### config.mk
export PLATFORM = asap7
export DESIGN_NAME = mult_unit
export DESIGN_NICKNAME = d
export VERILOG_FILES = /design/src/rtl/mult_unit.sv
export SDC_FILE = /design/constraint.sdc
export NUM_CORES = 1
export LEC_CHECK = 0
export ABC_CLOCK_PERIOD_IN_PS = 3110
export BUFFER_PORTS_ARGS = -buffer_cell BUFx4_ASAP7_75t_R
export CAP_MARGIN = 40
export CORE_MARGIN = 1
export CORE_UTILIZATION = 50
export CORNER = TC
export CTS_CLUSTER_SIZE = 28
export DETAILED_ROUTE_END_ITERATION = 7
export PLACE_DENSITY = 0.83
export RECOVER_POWER = 50
export REMOVE_ABC_BUFFERS = 1
export SETUP_SLACK_MARGIN = 15.0
export SYNTH_ARGS = -nofsm -noshare
export SYNTH_HDL_FRONTEND = slang
export SYNTH_SLANG_ARGS = --single-unit
export TNS_END_PERCENT = 1
### constraint.sdc
# times in ps, capacitances in fF
create_clock -name clk -period 3110 [get_ports clk]
set_input_delay 466.5 -clock clk [delete_from_list [all_inputs] [get_ports clk]]
set_output_delay 466.5 -clock clk [all_outputs]
set_load 0.5 [all_outputs]
### src/rtl/mult_unit.sv
// mult_unit: iterative shift-add multiplier, one ripple-carry add/shift step per clock.
// Optional macro MULT_SIGNED_EN adds the is_signed input (sign-magnitude signed multiply).

module mult_fa_cell (
  input  logic i_a,
  input  logic i_b,
  input  logic i_c,
  output logic o_s,
  output logic o_c
);
  assign o_s = i_a ^ i_b ^ i_c;
  assign o_c = (i_a & i_b) | (i_c & (i_a ^ i_b));
endmodule

module mult_unit #(
  parameter int WIDTH = 32
) (
  input  logic             clk,
  input  logic             rst,
  input  logic             start,
  input  logic [WIDTH-1:0] a,
  input  logic [WIDTH-1:0] b,
`ifdef MULT_SIGNED_EN
  input  logic             is_signed,
`endif
  output logic             busy,
  output logic             done,
  output logic [WIDTH-1:0] hi,
  output logic [WIDTH-1:0] lo
);

  localparam int PW    = 2 * WIDTH;
  localparam int CNT_W = (WIDTH > 1) ? $clog2(WIDTH) : 1;

  typedef enum logic [1:0] {
    S_IDLE,
    S_RUN,
    S_DONE
  } state_t;

  state_t             r_state;
  logic [WIDTH-1:0]   r_mcand;
  logic [PW-1:0]      r_prod;
  logic [CNT_W-1:0]   r_cnt;
  logic               r_busy;
  logic               r_done;
  logic [WIDTH-1:0]   r_hi;
  logic [WIDTH-1:0]   r_lo;

  logic [WIDTH-1:0]   w_a_op;
  logic [WIDTH-1:0]   w_b_op;
  logic [WIDTH-1:0]   w_addend;
  logic [WIDTH-1:0]   w_sum;
  logic [WIDTH:0]     w_carry;
  logic [PW-1:0]      w_next_prod;
  logic [PW-1:0]      w_result;

`ifdef MULT_SIGNED_EN
  logic               r_neg;
  logic               w_neg_in;

  function automatic logic [WIDTH-1:0] magnitude(input logic [WIDTH-1:0] v);
    return v[WIDTH-1] ? (~v + WIDTH'(1)) : v;
  endfunction

  function automatic logic [PW-1:0] negate_prod(input logic [PW-1:0] v);
    return ~v + PW'(1);
  endfunction

  assign w_a_op   = is_signed ? magnitude(a) : a;
  assign w_b_op   = is_signed ? magnitude(b) : b;
  assign w_neg_in = is_signed & (a[WIDTH-1] ^ b[WIDTH-1]);
  assign w_result = r_neg ? negate_prod(w_next_prod) : w_next_prod;
`else
  assign w_a_op   = a;
  assign w_b_op   = b;
  assign w_result = w_next_prod;
`endif

  // The multiplier occupies the low half of r_prod and is consumed LSB-first as it shifts out.
  assign w_addend   = r_prod[0] ? r_mcand : '0;
  assign w_carry[0] = 1'b0;

  for (genvar gi = 0; gi < WIDTH; gi++) begin : g_rca
    mult_fa_cell u_fa (
      .i_a (r_prod[WIDTH+gi]),
      .i_b (w_addend[gi]),
      .i_c (w_carry[gi]),
      .o_s (w_sum[gi]),
      .o_c (w_carry[gi+1])
    );
  end

  assign w_next_prod = {w_carry[WIDTH], w_sum, r_prod[WIDTH-1:1]};

  always_ff @(posedge clk or posedge rst) begin
    if (rst) begin
      r_state <= S_IDLE;
      r_mcand <= '0;
      r_prod  <= '0;
      r_cnt   <= '0;
      r_busy  <= 1'b0;
      r_done  <= 1'b0;
      r_hi    <= '0;
      r_lo    <= '0;
`ifdef MULT_SIGNED_EN
      r_neg   <= 1'b0;
`endif
    end else begin
      case (r_state)
        S_IDLE, S_DONE: begin
          r_done <= 1'b0;
          if (start) begin
            r_mcand <= w_a_op;
            r_prod  <= {{WIDTH{1'b0}}, w_b_op};
            r_cnt   <= '0;
            r_busy  <= 1'b1;
            r_state <= S_RUN;
`ifdef MULT_SIGNED_EN
            r_neg   <= w_neg_in;
`endif
          end else begin
            r_state <= S_IDLE;
          end
        end
        S_RUN: begin
          r_prod <= w_next_prod;
          r_cnt  <= r_cnt + CNT_W'(1);
          if (r_cnt == CNT_W'(WIDTH - 1)) begin
            r_busy  <= 1'b0;
            r_done  <= 1'b1;
            r_hi    <= w_result[PW-1:WIDTH];
            r_lo    <= w_result[WIDTH-1:0];
            r_state <= S_DONE;
          end
        end
        default: begin
          r_busy  <= 1'b0;
          r_done  <= 1'b0;
          r_state <= S_IDLE;
        end
      endcase
    end
  end

  assign busy = r_busy;
  assign done = r_done;
  assign hi   = r_hi;
  assign lo   = r_lo;

endmodule

Yosys cells after proc, flatten, opt, wreduce, memory -nomap -nowiden
Cells that the tools add are included.

word-level totals
  output and inout bits = 66
  bits in latches = 0
  RAM bits = 0
  memories kept = 0
  input port bits = 67
  memory bits (read-only) = 0
  flip-flop bits (word level) = 169

operators by class
  shift operators = 0
  divide/modulo/power cells = 0
  multipliers = 0
  equal/unequal tests = 5
  $lt $le $gt $ge = 0
  reductions and logical operators = 7
  add/sub/neg operators = 1
  bitwise operators = 157
  mux-type cells = 13

operators by type and width
  cell                                            number
  case mux 64 bit (2 select lines)                1
  2-to-1 mux 64 bit                               1
  AND 1 bit                                       63
  bitwise XOR 1 bit                               63
  2-to-1 mux 32 bit                               1
  OR 1 bit                                        31
  case mux 5 bit (2 select lines)                 1
  AND reduction 2 bit                             4
  adder 5 x 1 -> 5 bit (second input constant)    1
  == test 5 bit (second input constant)           1
  2-to-1 mux 1 bit                                5
  2-to-1 mux 5 bit                                1
  inequality test 2 bit (second input constant)   2
  case mux 2 bit (2 select lines)                 1
  == test 2 x 1 -> 1 bit (second input constant)  1
  == test 2 bit (second input constant)           1
  logical NOT 2 bit                               1
  2-to-1 mux 2 bit                                1
  case mux 1 bit (2 select lines)                 1
  nonzero test 2 bit                              1
  OR reduction 2 bit                              1

Longest topological paths before layout
Gate-level depths: netlist of run 1.

  word-level depth = 65
  gate-level depth with buffers = 64
  gate-level depth less buffers = 63

By module
Synthesis of run 1 repeated with hierarchy kept, for this count alone.

unflattened totals
  cell total of the unflattened synthesis = 796
  area total of the unflattened synthesis = 118.390 sq um

by module, submodules not included
  module        times used  cells each  sequential area each (sq um)  area each (sq um)
  mult_unit     1           700         63.685                        107.192
  mult_fa_cell  32          3           0.000                         0.350

Worst setup path after synthesis of run 1
No wires, ideal clock.

  path type = flip-flop to flip-flop
  start = register r_prod[0]
  end = register r_prod[62]
  library setup time = 8.7 ps
  arrival time = 1534.8 ps
  stages on the path, launching flop included = 65
  required time = 3101.3 ps
  clock period less this slack = 1543.5 ps
  path buffers = 2
  slack = 1566.5 ps
  cells stage by stage = DFFASRHQNx1 BUFx2 BUFx2 NOR2x1 FAx1 INVx1 FAx1 INVx1 FAx1 INVx1 FAx1 INVx1 FAx1 INVx1 FAx1 INVx1 FAx1 INVx1 [... 29 more ...] INVx1 FAx1 INVx1 FAx1 INVx1 FAx1 INVx1 FAx1 INVx1 FAx1 INVx1 FAx1 INVx1 FAx1 INVx1 FAx1 FAx1 AO32x1

on the way
  cells in the longest elaborated chain, start to end = 64

ends and longest elaborated chain
  what                                                   RTL line  source
  start: declaration                                     43        logic [PW-1:0] r_prod;
  start signal: assignment                               115       r_prod <= {{WIDTH{1'b0}}, w_b_op};
  start signal: assignment                               127       r_prod <= w_next_prod;
  2-to-1 mux 32 bit (*)                                  81        assign w_addend = r_prod[0] ? r_mcand : '0;
  AND 1 bit / bitwise XOR 1 bit (equally long branches)  12        assign o_c = (i_a & i_b) | (i_c & (i_a ^ i_b));
  AND 1 bit                                              12
  OR 1 bit                                               12
  AND 1 bit                                              12
  OR 1 bit                                               12
  AND 1 bit                                              12
  OR 1 bit                                               12
  [... 49 more ...]                                      --
  OR 1 bit                                               12
  AND 1 bit                                              12
  OR 1 bit                                               12
  AND 1 bit                                              12
  OR 1 bit                                               12
  bitwise XOR 1 bit (*)                                  11        assign o_s = i_a ^ i_b ^ i_c;
  named net g_rca[31].u_fa.o_s                           8         output logic o_s,
  case mux 64 bit (2 select lines) (*)                   110       case (r_state)

The timed path passes the listed nets; every way through them passes the cells marked *.
A chain may end at the register's enable or synchronous reset.

Final worst setup path of run 1
Same ends and word-level chain as after synthesis.

==> results of run 1 <==
## worst max-delay path: cells and delay by family (launching register included)
kind	cells	cell delay [ps]
fa+ha+maj	31	843
buf+inv	30	590
simple gates	1	30
flops	1	113
compound gates	1	39
## layout make-up
class | count | area share
flip-flops and latches | 168 | 0.441
multi-input cells | 394 | 0.303
repair buffers | 141 | 0.103
tie cells | 168 | 0.0509
inverters | 148 | 0.0448
clock buffers | 20 | 0.0257
well taps | 112 | 0.0226
clock inverters | 12 | 0.00929
## cells by family after synthesis
logic type                 Yosys count  share of synthesized area
and+or+nand+nor                    158                      0.118
buffers and inverters              195                     0.0880
DFF                                168                      0.541
adders and majority gates           31                     0.0537
AOI/OAI and AO/OA                  205                      0.199
other                                1                   0.000371
## final timing paths
path                         endpoint  slack, ps        from  cells after the start
setup / recovery           r_prod[62]       1481   r_prod[0]                     63
max in group asynchronous  r_prod[20]       2167         rst                      4
hold / removal             r_prod[56]         57  r_prod[56]                      1
hold reg to reg            r_prod[56]         57  r_prod[56]                      1
min in group asynchronous      hi[26]        602         rst                      2
setup reg to reg           r_prod[62]       1481   r_prod[0]                     63
## report_power, final
part           internal, W  switching (W)
sequential        0.000113      0.0000249
clock            0.0000265      0.0000253
combinational    0.0000899      0.0000921
total             0.000229       0.000142
## metal layers
metal  up-vias  GRT usage
M5           0     0.0250
M4          79     0.0263
M2        4155      0.203
M3         458      0.178
M1        2724          -
M6           0          0
M7           -          0
## through the flow
step	hold slack [ps]	util	total power [W]	area, um2
2_1_floorplan	55.8	-	0.000282	121
3_3_place_gp	57.0	0.599	0.000318	139
3_5_place_dp	57.1	0.605	0.000322	140
4_1_cts	57.4	0.627	0.000374	145
5_1_grt	58.8	0.625	0.000387	144
6_report	57.0	0.625	0.000372	144
## flip-flops by register name, indices dropped and copies added (netlist names)
name	cells
r_prod	64
r_state	2
busy	1
lo	32
hi	32
r_cnt	5
r_mcand	32
## layout by cell type, fill, tap and decap left out, types with 8 or more instances in the layout
master	netlist	final
DFFASRHQNx1_ASAP7_75t_R	168	168
TIEHIx1_ASAP7_75t_R	1	168
INVx1_ASAP7_75t_R	148	148
BUFx4_ASAP7_75t_R	0	133
NAND2x1_ASAP7_75t_R	68	68
OA21x2_ASAP7_75t_R	57	57
AOI21x1_ASAP7_75t_R	57	57
AND2x2_ASAP7_75t_R	46	46
NOR2x1_ASAP7_75t_R	36	36
FAx1_ASAP7_75t_R	31	31
OAI22x1_ASAP7_75t_R	30	30
AO32x1_ASAP7_75t_R	21	21
AO21x1_ASAP7_75t_R	21	20
BUFx10_ASAP7_75t_R	0	17
OA211x2_ASAP7_75t_R	13	13
BUFx2_ASAP7_75t_R	39	8
==> reports/summary.md, run 1 <==
The filler cells instantiated in the layout total 1140. The number of placement rows was 56; the M3 routed wirelength was 1050 um. The relative slew slack was -1.47.

After the flow finishes, the layout carries non-filler instances totaling 1163. At the end of the flow, the number of nets in the layout was 1136. The CTS root buffer is BUFx4_ASAP7_75t_R. The checks that failed: capacitance limit, slew limit. The number of failing setup endpoints in the final timing report came out at 0. The slowest stage of the critical path is the DFFASRHQNx1_ASAP7_75t_R cell. Clock-pin slew was measured on the worst setup and hold paths at 17 ps.

For the final wirelength, the log shows 2070 um. TritonCTS built the clock tree. Data on the critical path is required at its endpoint by 3186 ps.

The tools report the proportion of synthesized chip area in sequential cells as 0.541. The final cycle utilization of the critical path was 0.524. Summing all flip-flop and latch instances after layout gives 63.7 um2. The initial DRC count was 178. The number of violations of the max-capacitance limit is 1, and the total M4 wirelength after detailed routing is 205 um.

The portion of synthesized cell area occupied by the leading cell type is 0.541. Post-CTS repair changed the size of 0 cells. The HPWL reported at the end of detailed placement was 1450 um. The min-delay analysis places its worst path in the category register to register.

Entering global routing, the biggest net connects 98 pins. In the final routing, the length of wire on M2 measures 743 um. At the pin with the least slew margin, the transition time is 790 ps.

Across the VDD grid, the largest voltage drop is 0.689 mV. The run finished, with violations left. On the final layout, the worst clock skew is 5.80 ps. In this run, synthesis produced a sequential element count of 168. For the arrival time of data at the critical path endpoint, the log shows 1705 ps. Yosys instantiated no cell more often than DFFASRHQNx1_ASAP7_75t_R. The first detailed-routing pass ran for 4 iterations. The floorplan step set the die width to 17.3 um. The share of synthesized flip-flops with an asynchronous set or reset is 1.00. The total inserted antenna cells is 0.

The first global-routing pass estimated 3470 um of wire. The total area of multi-input combinational cells was 43.7 um2. For the count of endpoints failing hold in the final timing report, the log shows 0. For the worst-skew pair, the clock arrives at the later sink with an insertion delay of 85 ps. For the via count of the first global-routing pass, the log shows 7225. In this run the static leakage power is 89.9 nW.

The highest net fanout along the worst path is 13, and the overall fraction of global-route tracks in use is 0.0878. The tools report the number of instances in the synthesized netlist as 758. The uppermost signal routing layer after detailed routing is M5. The ratio of cells with drive above 1 in the final layout came out at 0.279. For this run, the slowest stage of the critical path takes 113 ps. The cell that appears most often on the critical path is FAx1_ASAP7_75t_R. The tools report the post-route DRC violation count as 0.

The number of different library cells used by synthesis comes to 22. The commonest cells after synthesis are DFFASRHQNx1_ASAP7_75t_R (168), INVx1_ASAP7_75t_R (148), NAND2x1_ASAP7_75t_R (68). Once the clock tree was built, the setup fixing pass inserted 0 buffers. The clock tree synthesis step divided the H-tree into 4 levels. Setup repair after global routing left no endpoint under its margin. The total of warnings raised by yosys is 1. Of all cell types, the one taking the most synthesized area is DFFASRHQNx1_ASAP7_75t_R. The most used flip-flop cell after synthesis is DFFASRHQNx1_ASAP7_75t_R. The mean instance size in the synthesized netlist was 0.155 um2; the fmax was 0.614 GHz. Including well taps, the total number of placed cells is 1131.

Minimum clock period: 1629 ps. Buffers inserted to repair hold after CTS numbered 0. Yosys attributes the largest share of cell area to DFFASRHQNx1_ASAP7_75t_R (54%), AOI21x1_ASAP7_75t_R (5.6%), INVx1_ASAP7_75t_R (5.5%). The run gives 0 ps as the setup total negative slack.

The worst setup path is captured at a register. Kind of start point of the critical path: a register. The starting utilization of the core area was 0.510; the number of sinks driven by the clock tree was 168. The tools report the maximum count of clock buffers along a single path as 2.

Final count of pins violating max slew: 98. The cell area power density came out at 2580 nW/um2. Routability-driven placement finished with a final weighted congestion of 0.542. The critical path is of the register to register type. The top-level I/O count was 133; the full die area was 301 um2. For this block, the via count after detailed routing is 7416. Antenna violation net count after detailed routing: 0.

The total overflow left after global routing is 0. Using the TritonRoute via totals, the vias-per-cell ratio works out to 6.38. Dividing the detail-routed wire length by the instance count gives 1.78 um.

The tools report the CTS buffer count as 17. In this run the standard cell core region covers 231 um2. The synthesized area is 118 um2. In this run the tool buffered the top-level ports with 132 buffer cells. The post-placement worst setup slack was 1470 ps; the chip height was 17.3 um. The tools report the final critical-path setup slack as 1481 ps. From synthesis to final layout, the design area changed by 22.6%.
Power figures use the tool's default switching activity.
==> run 2, diff against run 1 <==
--- a/config.mk
+++ b/config.mk
@@ -5,7 +5,7 @@
 export SDC_FILE = /design/constraint.sdc
 export NUM_CORES = 1
 export LEC_CHECK = 0
-export ABC_CLOCK_PERIOD_IN_PS = 3110
+export ABC_CLOCK_PERIOD_IN_PS = 1690
 export BUFFER_PORTS_ARGS = -buffer_cell BUFx4_ASAP7_75t_R
 export CAP_MARGIN = 40
 export CORE_MARGIN = 1
==> constraint.sdc (replaced) <==
# times in ps, capacitances in fF
create_clock -name clk -period 1690 [get_ports clk]
set_input_delay 253.5 -clock clk [delete_from_list [all_inputs] [get_ports clk]]
set_output_delay 253.5 -clock clk [all_outputs]
set_load 0.5 [all_outputs]
==> reports/summary.md, run 2 (same netlist as run 1, synthesis figures left out) <==
For the core outline area, the log shows 231 um2 (unchanged). The register area came out at 63.7 um2 (unchanged). The total inserted antenna cells was 0 (unchanged); the wire length per cell was 1.79 um (was 1.78 um). The run gives 0.627 (was 0.625) as the end-of-flow core utilization. The tools report the cell area reported after detailed placement as 140 um2 (about the same). The highest net fanout along the worst path is 25 (was 13), and the number of failing setup endpoints in the final timing report is 0 (unchanged). Failing checks: capacitance limit, slew limit (unchanged).

The cell area power density came out at 4750 nW/um2 (was 2580 nW/um2). Critical path capture point type: a register (unchanged). The data required time at the worst endpoint is 1767 ps (was 3186 ps), and the number of violations of the max-capacitance limit is 1 (unchanged). The tools report the total area of multi-input combinational cells as 43.7 um2 (unchanged). The tools report the pin count of the biggest net entering global routing as 92 (was 98). The non-filler instance count after layout was 1165 (was 1163); the final estimated routing congestion in global placement was 0.543 (was 0.542).

Clock input transition at the sequential cells of the worst setup and hold paths: 17 ps (about the same). Total global routing overflow: 0 (unchanged). TritonCTS built the clock tree. Floorplan die width: 17.3 um (unchanged).

Largest register by flop count: r_prod (unchanged). For the overall power of the completed layout, the log shows 0.000688 W (was 0.000372 W). The chip height was 17.3 um (unchanged); the antenna violation net count after detailed routing was 0 (unchanged). The most prevalent standard cell on the critical path was FAx1_ASAP7_75t_R (unchanged). The static power due to leakage was 91.4 nW (was 89.9 nW).

The run finished, with violations left. The logs give 142 (was 178) for the initial DRC count and 1132 (was 1131) for the cell count after placement. Maximum VDD drop: 1.27 mV (was 0.689 mV).

Largest incremental delay on the critical path: 70 ps (was 113 ps). The setup slack of the most critical reg-to-reg path is 119 ps (was 1481 ps). The tools report the CTS root buffer as BUFx4_ASAP7_75t_R (unchanged). The starting utilization of the core area came out at 0.510 (unchanged).

The post-route DRC violation count came out at 0 (unchanged). The minimum clock period is 1571 ps (was 1629 ps), and the HPWL reported at the end of detailed placement is 1450 um (about the same). The wire length of the first global-routing pass is 3510 um (was 3470 um), and the transition time at the pin with the least slew margin is 766 ps (was 790 ps). The run gives 301 um2 (unchanged) as the full die area. The logs give 1187 (was 1140) for the count of fill cells added during filler insertion and 6.07 ps (was 5.80 ps) for the final worst clock skew. The logs give 7086 (was 7225) for the via count of the first global-routing pass and 0 (unchanged) for the number of buffers added to fix hold violations after cts.

The CTS buffer count is 17 (unchanged), and the clock latency of the later-clocked register in the worst-skew pair is 85 ps (about the same). The relative slew slack was -1.39 (was -1.47); the ratio of cells with drive above 1 in the final layout was 0.281 (was 0.279). The run gives 4 (unchanged) as the number of levels in the clock H-tree. The number of flip-flops under the largest register name came out at 64 (unchanged). Overall fraction of global-route tracks in use: 0.0886 (was 0.0878). Final non-filler cell area: 145 um2 (was 144 um2).

The final cycle utilization of the critical path is 0.930 (was 0.524). The classification of the worst-slack hold path is register to register (unchanged). For the number of placement rows, the log shows 56 (unchanged). The maximum count of clock buffers along a single path was 2 (unchanged).

The logs give 0 (unchanged) for the post-CTS setup repair buffer count and 7415 (was 7416) for the number of vias in the routed layout. The layout overhead on the synthesized area is 22.9% (was 22.6%), and the arrival time of data at the critical path endpoint is 1648 ps (was 1705 ps). Setup repair after global routing left no endpoint under its margin.

The net total in the final layout was 1138 (was 1136). The first-pass detailed-route iteration total is 4 (unchanged). The worst-path cell with the longest stage delay is DFFASRHQNx1_ASAP7_75t_R (unchanged).

Leading cell types in the layout, fill and taps excluded: DFFASRHQNx1_ASAP7_75t_R (168), TIEHIx1_ASAP7_75t_R (168), INVx1_ASAP7_75t_R (147) (was DFFASRHQNx1_ASAP7_75t_R (168), TIEHIx1_ASAP7_75t_R (168), INVx1_ASAP7_75t_R (148)). The tools report the fmax as 0.636 GHz (was 0.614 GHz). The number of sinks driven by the clock tree is 168 (unchanged). Number of buffers inserted by port buffering: 132 (unchanged). The ratio of routed vias to standard cells is 6.36 (was 6.38), and the final wirelength is 2080 um (was 2070 um).

The top-level I/O count came out at 133 (unchanged). The classification of the worst setup path is register to register (unchanged). The kind of start point of the critical path was a register (unchanged). The tools report the final count of pins violating max slew as 92 (was 98). The quantity of gates resized following cts is 0 (unchanged), and the count of endpoints failing hold in the final timing report is 0 (unchanged).
## run 2: changes by cell type in the layout (fill, tap and decap cells not counted), sizes merged
cell / previous run / this run
BUF: 161 / 164
CKINVDC: 1 / 0
## run 2: layout make-up
type                            count  area share
Multi-Input combinational cell    394       0.302
Clock buffer                       21      0.0285
Tap cell                          112      0.0226
Inverter                          148      0.0448
Tie cell                          168      0.0508
Timing Repair Buffer              143       0.104
Clock inverter                     11     0.00735
Sequential cell                   168       0.440
## run 2: worst max-delay path: cells and delay by family, from the launching register on
kind | cells | cell delay (ps)
DFF | 1 | 70
adders and majority gates | 30 | 822
and+or+nand+nor | 1 | 28
buffers and inverters | 29 | 596
AOI/OAI and AO/OA | 1 | 41
## run 2: worst paths after layout
path | start | end | depth (start not counted)
worst min register to register | r_prod[34] | r_prod[34] | 1
worst min-delay path | r_prod[34] | r_prod[34] | 1
worst max register to register | r_prod[0] | r_prod[62] | 61
worst max-delay path | r_prod[0] | r_prod[62] | 61
min in group asynchronous | rst | r_mcand[29] | 2
max in group asynchronous | rst | r_prod[20] | 4
## run 2: report_power, final
part / total [W] / internal, W / switching [W]
registers: 0.000253 / 0.000208 / 0.0000446
logic: 0.000335 / 0.000165 / 0.000170
clock network: 0.000101 / 0.0000538 / 0.0000469
total: 0.000688 / 0.000427 / 0.000262
## run 2: layer usage
metal / global-route usage / routed length, um / share of wire / vias up
M1: - / - / - / 2726
M2: 0.212 / 769 / 0.37 / 4167
M3: 0.176 / 1060 / 0.51 / 444
M4: 0.0263 / 195 / 0.094 / 78
M5: 0.0226 / 63 / 0.030 / 0
M6: 0 / 0 / 0 / 0
M7: 0 / 0 / 0 / -
## run 2: through the flow
stage / setup TNS [ps] / hold WS [ps] / worst slack (ps)
final: 0 / 56.7 / 119
after detailed placement: 0 / 57.2 / 91.7
after floorplan: -57.3 / 55.8 / -31.1
after global routing: 0 / 58.8 / 17.4
after CTS: 0 / 57.1 / 82.0
after global placement: 0 / 57.0 / 113
==> run 3, diff against run 2 <==
==> constraint.sdc (replaced) <==
# times in ps, capacitances in fF
create_clock -name clk -period 1690 [get_ports clk]
set_input_delay 338 -clock clk [delete_from_list [all_inputs] [get_ports clk]]
set_output_delay 338 -clock clk [all_outputs]
set_load 0.5 [all_outputs]
==> reports/summary.md, run 3 (same netlist as run 1, synthesis figures left out) <==
The flow ran to the end, but the final reports show violations. Failing checks: capacitance limit, slew limit (unchanged). For the number of violations of the max-capacitance limit, the log shows 1 (unchanged). The highest net fanout along the worst path was 25 (unchanged). Count of endpoints failing hold in the final timing report: 0 (unchanged). The logs give 231 um2 (unchanged) for the core outline area and 0 (unchanged) for the total inserted antenna cells.

The wire length of the first global-routing pass was 3510 um (unchanged). The proportion of total power due to net switching works out to 0.380 (about the same). The tools report the number of levels in the clock H-tree as 4 (unchanged). The data required time at the worst endpoint is 1767 ps (about the same), and the CTS buffer count is 17 (unchanged). The ratio of cells with drive above 1 in the final layout was 0.281 (unchanged); the layout overhead on the synthesized area was 23.1% (was 22.9%).

The logs give 0 (unchanged) for the total global routing overflow and -1.39 (unchanged) for the relative slew slack. The cell area power density is 4760 nW/um2 (was 4750 nW/um2), and the number of vias in the routed layout is 7413 (was 7415). The final cycle utilization of the critical path is 0.930 (unchanged), and the minimum clock period is 1571 ps (unchanged).

The post-CTS setup repair buffer count is 0 (unchanged), and the fmax is 0.636 GHz (unchanged). The logs give 0 (unchanged) for the number of failing setup endpoints in the final timing report and 4 (unchanged) for the first-pass detailed-route iteration total. The transition time at the pin with the least slew margin came out at 766 ps (unchanged). The cell count after placement is 1132 (unchanged). The tools report the HPWL reported at the end of detailed placement as 1450 um (unchanged). The critical path capture point type is a register (unchanged). The full die area is 301 um2 (unchanged). Wire length per cell: 1.79 um (about the same).

The overall fraction of global-route tracks in use is 0.0886 (unchanged). The setup total negative slack was 0 ps (unchanged). The clock network power share is 0.146 (about the same).

The count of fill cells added during filler insertion came out at 1189 (was 1187). The largest incremental delay on the critical path is 70 ps (about the same), and the post-route DRC violation count is 0 (unchanged). The maximum count of clock buffers along a single path came out at 2 (unchanged). The kind of start point of the critical path is a register (unchanged). The pin count of the biggest net entering global routing was 92 (unchanged). Setup repair after global routing left no endpoint under its margin. The floorplan die width was 17.3 um (unchanged). The internal power consumption came out at 0.000428 W (was 0.000427 W).

TritonCTS built the clock tree. The tools report the final critical-path setup slack as 119 ps (unchanged). Classification of the worst setup path: register to register (unchanged). The post-placement worst setup slack was 91.7 ps (unchanged). The logs give 0.488 (was 0.487) for the portion of total power attributed to combinational logic and 1138 (unchanged) for the net total in the final layout. The chip height is 17.3 um (unchanged). The sequential group share of total power is 0.366 (was 0.367). The tools report the CTS root buffer as BUFx4_ASAP7_75t_R (unchanged). The arrival time of data at the critical path endpoint was 1648 ps (about the same). The final estimated routing congestion in global placement is 0.543 (unchanged), and the number of buffers inserted by port buffering is 132 (unchanged). The most prevalent standard cell on the critical path was FAx1_ASAP7_75t_R (unchanged).

For the number of sinks driven by the clock tree, the log shows 168 (unchanged). The final worst clock skew was 6.07 ps (about the same). Clock latency of the later-clocked register in the worst-skew pair: 85 ps (about the same). The net switching power is 0.000262 W (about the same).

The antenna violation net count after detailed routing was 0 (unchanged); the via count of the first global-routing pass was 7086 (unchanged). For the maximum VDD drop, the log shows 1.28 mV (was 1.27 mV). The number of flip-flops under the largest register name came out at 64 (unchanged). Leading cell types in the layout, fill and taps excluded: DFFASRHQNx1_ASAP7_75t_R (168), TIEHIx1_ASAP7_75t_R (168), INVx1_ASAP7_75t_R (147) (unchanged). The worst-path cell with the longest stage delay is DFFASRHQNx1_ASAP7_75t_R (unchanged).

The clock input transition at the sequential cells of the worst setup and hold paths came out at 17 ps (about the same). The run gives 91.9 nW (was 91.4 nW) as the static power due to leakage. The tools report the final wirelength as 2080 um (about the same).

The tools report the initial DRC count as 142 (unchanged). Classification of the worst-slack hold path: register to register (unchanged). The ratio of routed vias to standard cells came out at 6.36 (about the same).

Largest register by flop count: r_prod (unchanged). The starting utilization of the core area is 0.510 (unchanged). The logs give 56 (unchanged) for the number of placement rows and 1165 (unchanged) for the non-filler instance count after layout. The tools report the final count of pins violating max slew as 92 (unchanged).

The top-level I/O count came out at 133 (unchanged).
-- run 3: cell count changes in the layout (fill, tap and decap cells not counted) --
cell and delta:
BUFx16f_ASAP7_75t_R +1, BUFx3_ASAP7_75t_R -1
-- run 3: power groups by stage --
stage          sequential (W)  combinational [W]  clock (W)
2_1_floorplan        0.000253           0.000266          0
3_3_place_gp         0.000254           0.000330          0
3_5_place_dp         0.000255           0.000337          0
4_1_cts              0.000252           0.000338   0.000102
5_1_grt              0.000256           0.000356   0.000105
6_report             0.000253           0.000336   0.000101
-- run 3: layout make-up --
cell class	count	area [um2]	area share
repair buffers	143	15.3	0.106
flip-flops and latches	168	63.7	0.439
clock inverters	11	1.06	0.00734
tie cells	168	7.35	0.0507
inverters	148	6.49	0.0447
well taps	112	3.27	0.0225
clock buffers	21	4.13	0.0285
multi-input cells	394	43.7	0.301
-- run 3: metal layers --
layer | vias to the layer above | wire, um | part of all wire | track usage
M7 | - | 0 | 0 | 0
M6 | 0 | 0 | 0 | 0
M5 | 0 | 63 | 0.030 | 0.0226
M4 | 78 | 197 | 0.095 | 0.0263
M3 | 445 | 1060 | 0.51 | 0.176
M2 | 4164 | 767 | 0.37 | 0.212
M1 | 2726 | - | - | -
-- run 3: per-stage QoR --
stage,hold slack [ps],power [W],util,area [um2]
after global placement,57.0,0.000585,0.600,139
after floorplan,55.8,0.000520,-,121
after global routing,58.8,0.000718,0.628,145
after detailed placement,57.2,0.000592,0.604,140
after CTS,57.1,0.000693,0.627,145
final,56.7,0.000690,0.628,145
-- run 3: critical path, delay by kind of cell (launching register included) --
family,cells,cell delay (ps)
buf+inv,29,596
compound gates,1,41
fa+ha+maj,30,822
simple gates,1,28
flops,1,70
-- run 3: worst paths after layout --
check,to,slack [ps],startpoint,cells past startpoint
worst min register to register,r_prod[34],57,r_prod[34],1
worst max register to register,r_prod[62],119,r_prod[0],61
max in group asynchronous,r_prod[20],872,rst,4
min in group asynchronous,r_mcand[29],457,rst,2
worst min-delay path,r_prod[34],57,r_prod[34],1
worst max-delay path,r_prod[62],119,r_prod[0],61
-- run 3: repair_timing --
item / in CTS / in global routing
setup endpoints to repair: 0 / 2
gates resized for setup: 0 / 4
hold buffers: 0 / 0
endpoints found under the hold margin: 0 / 0
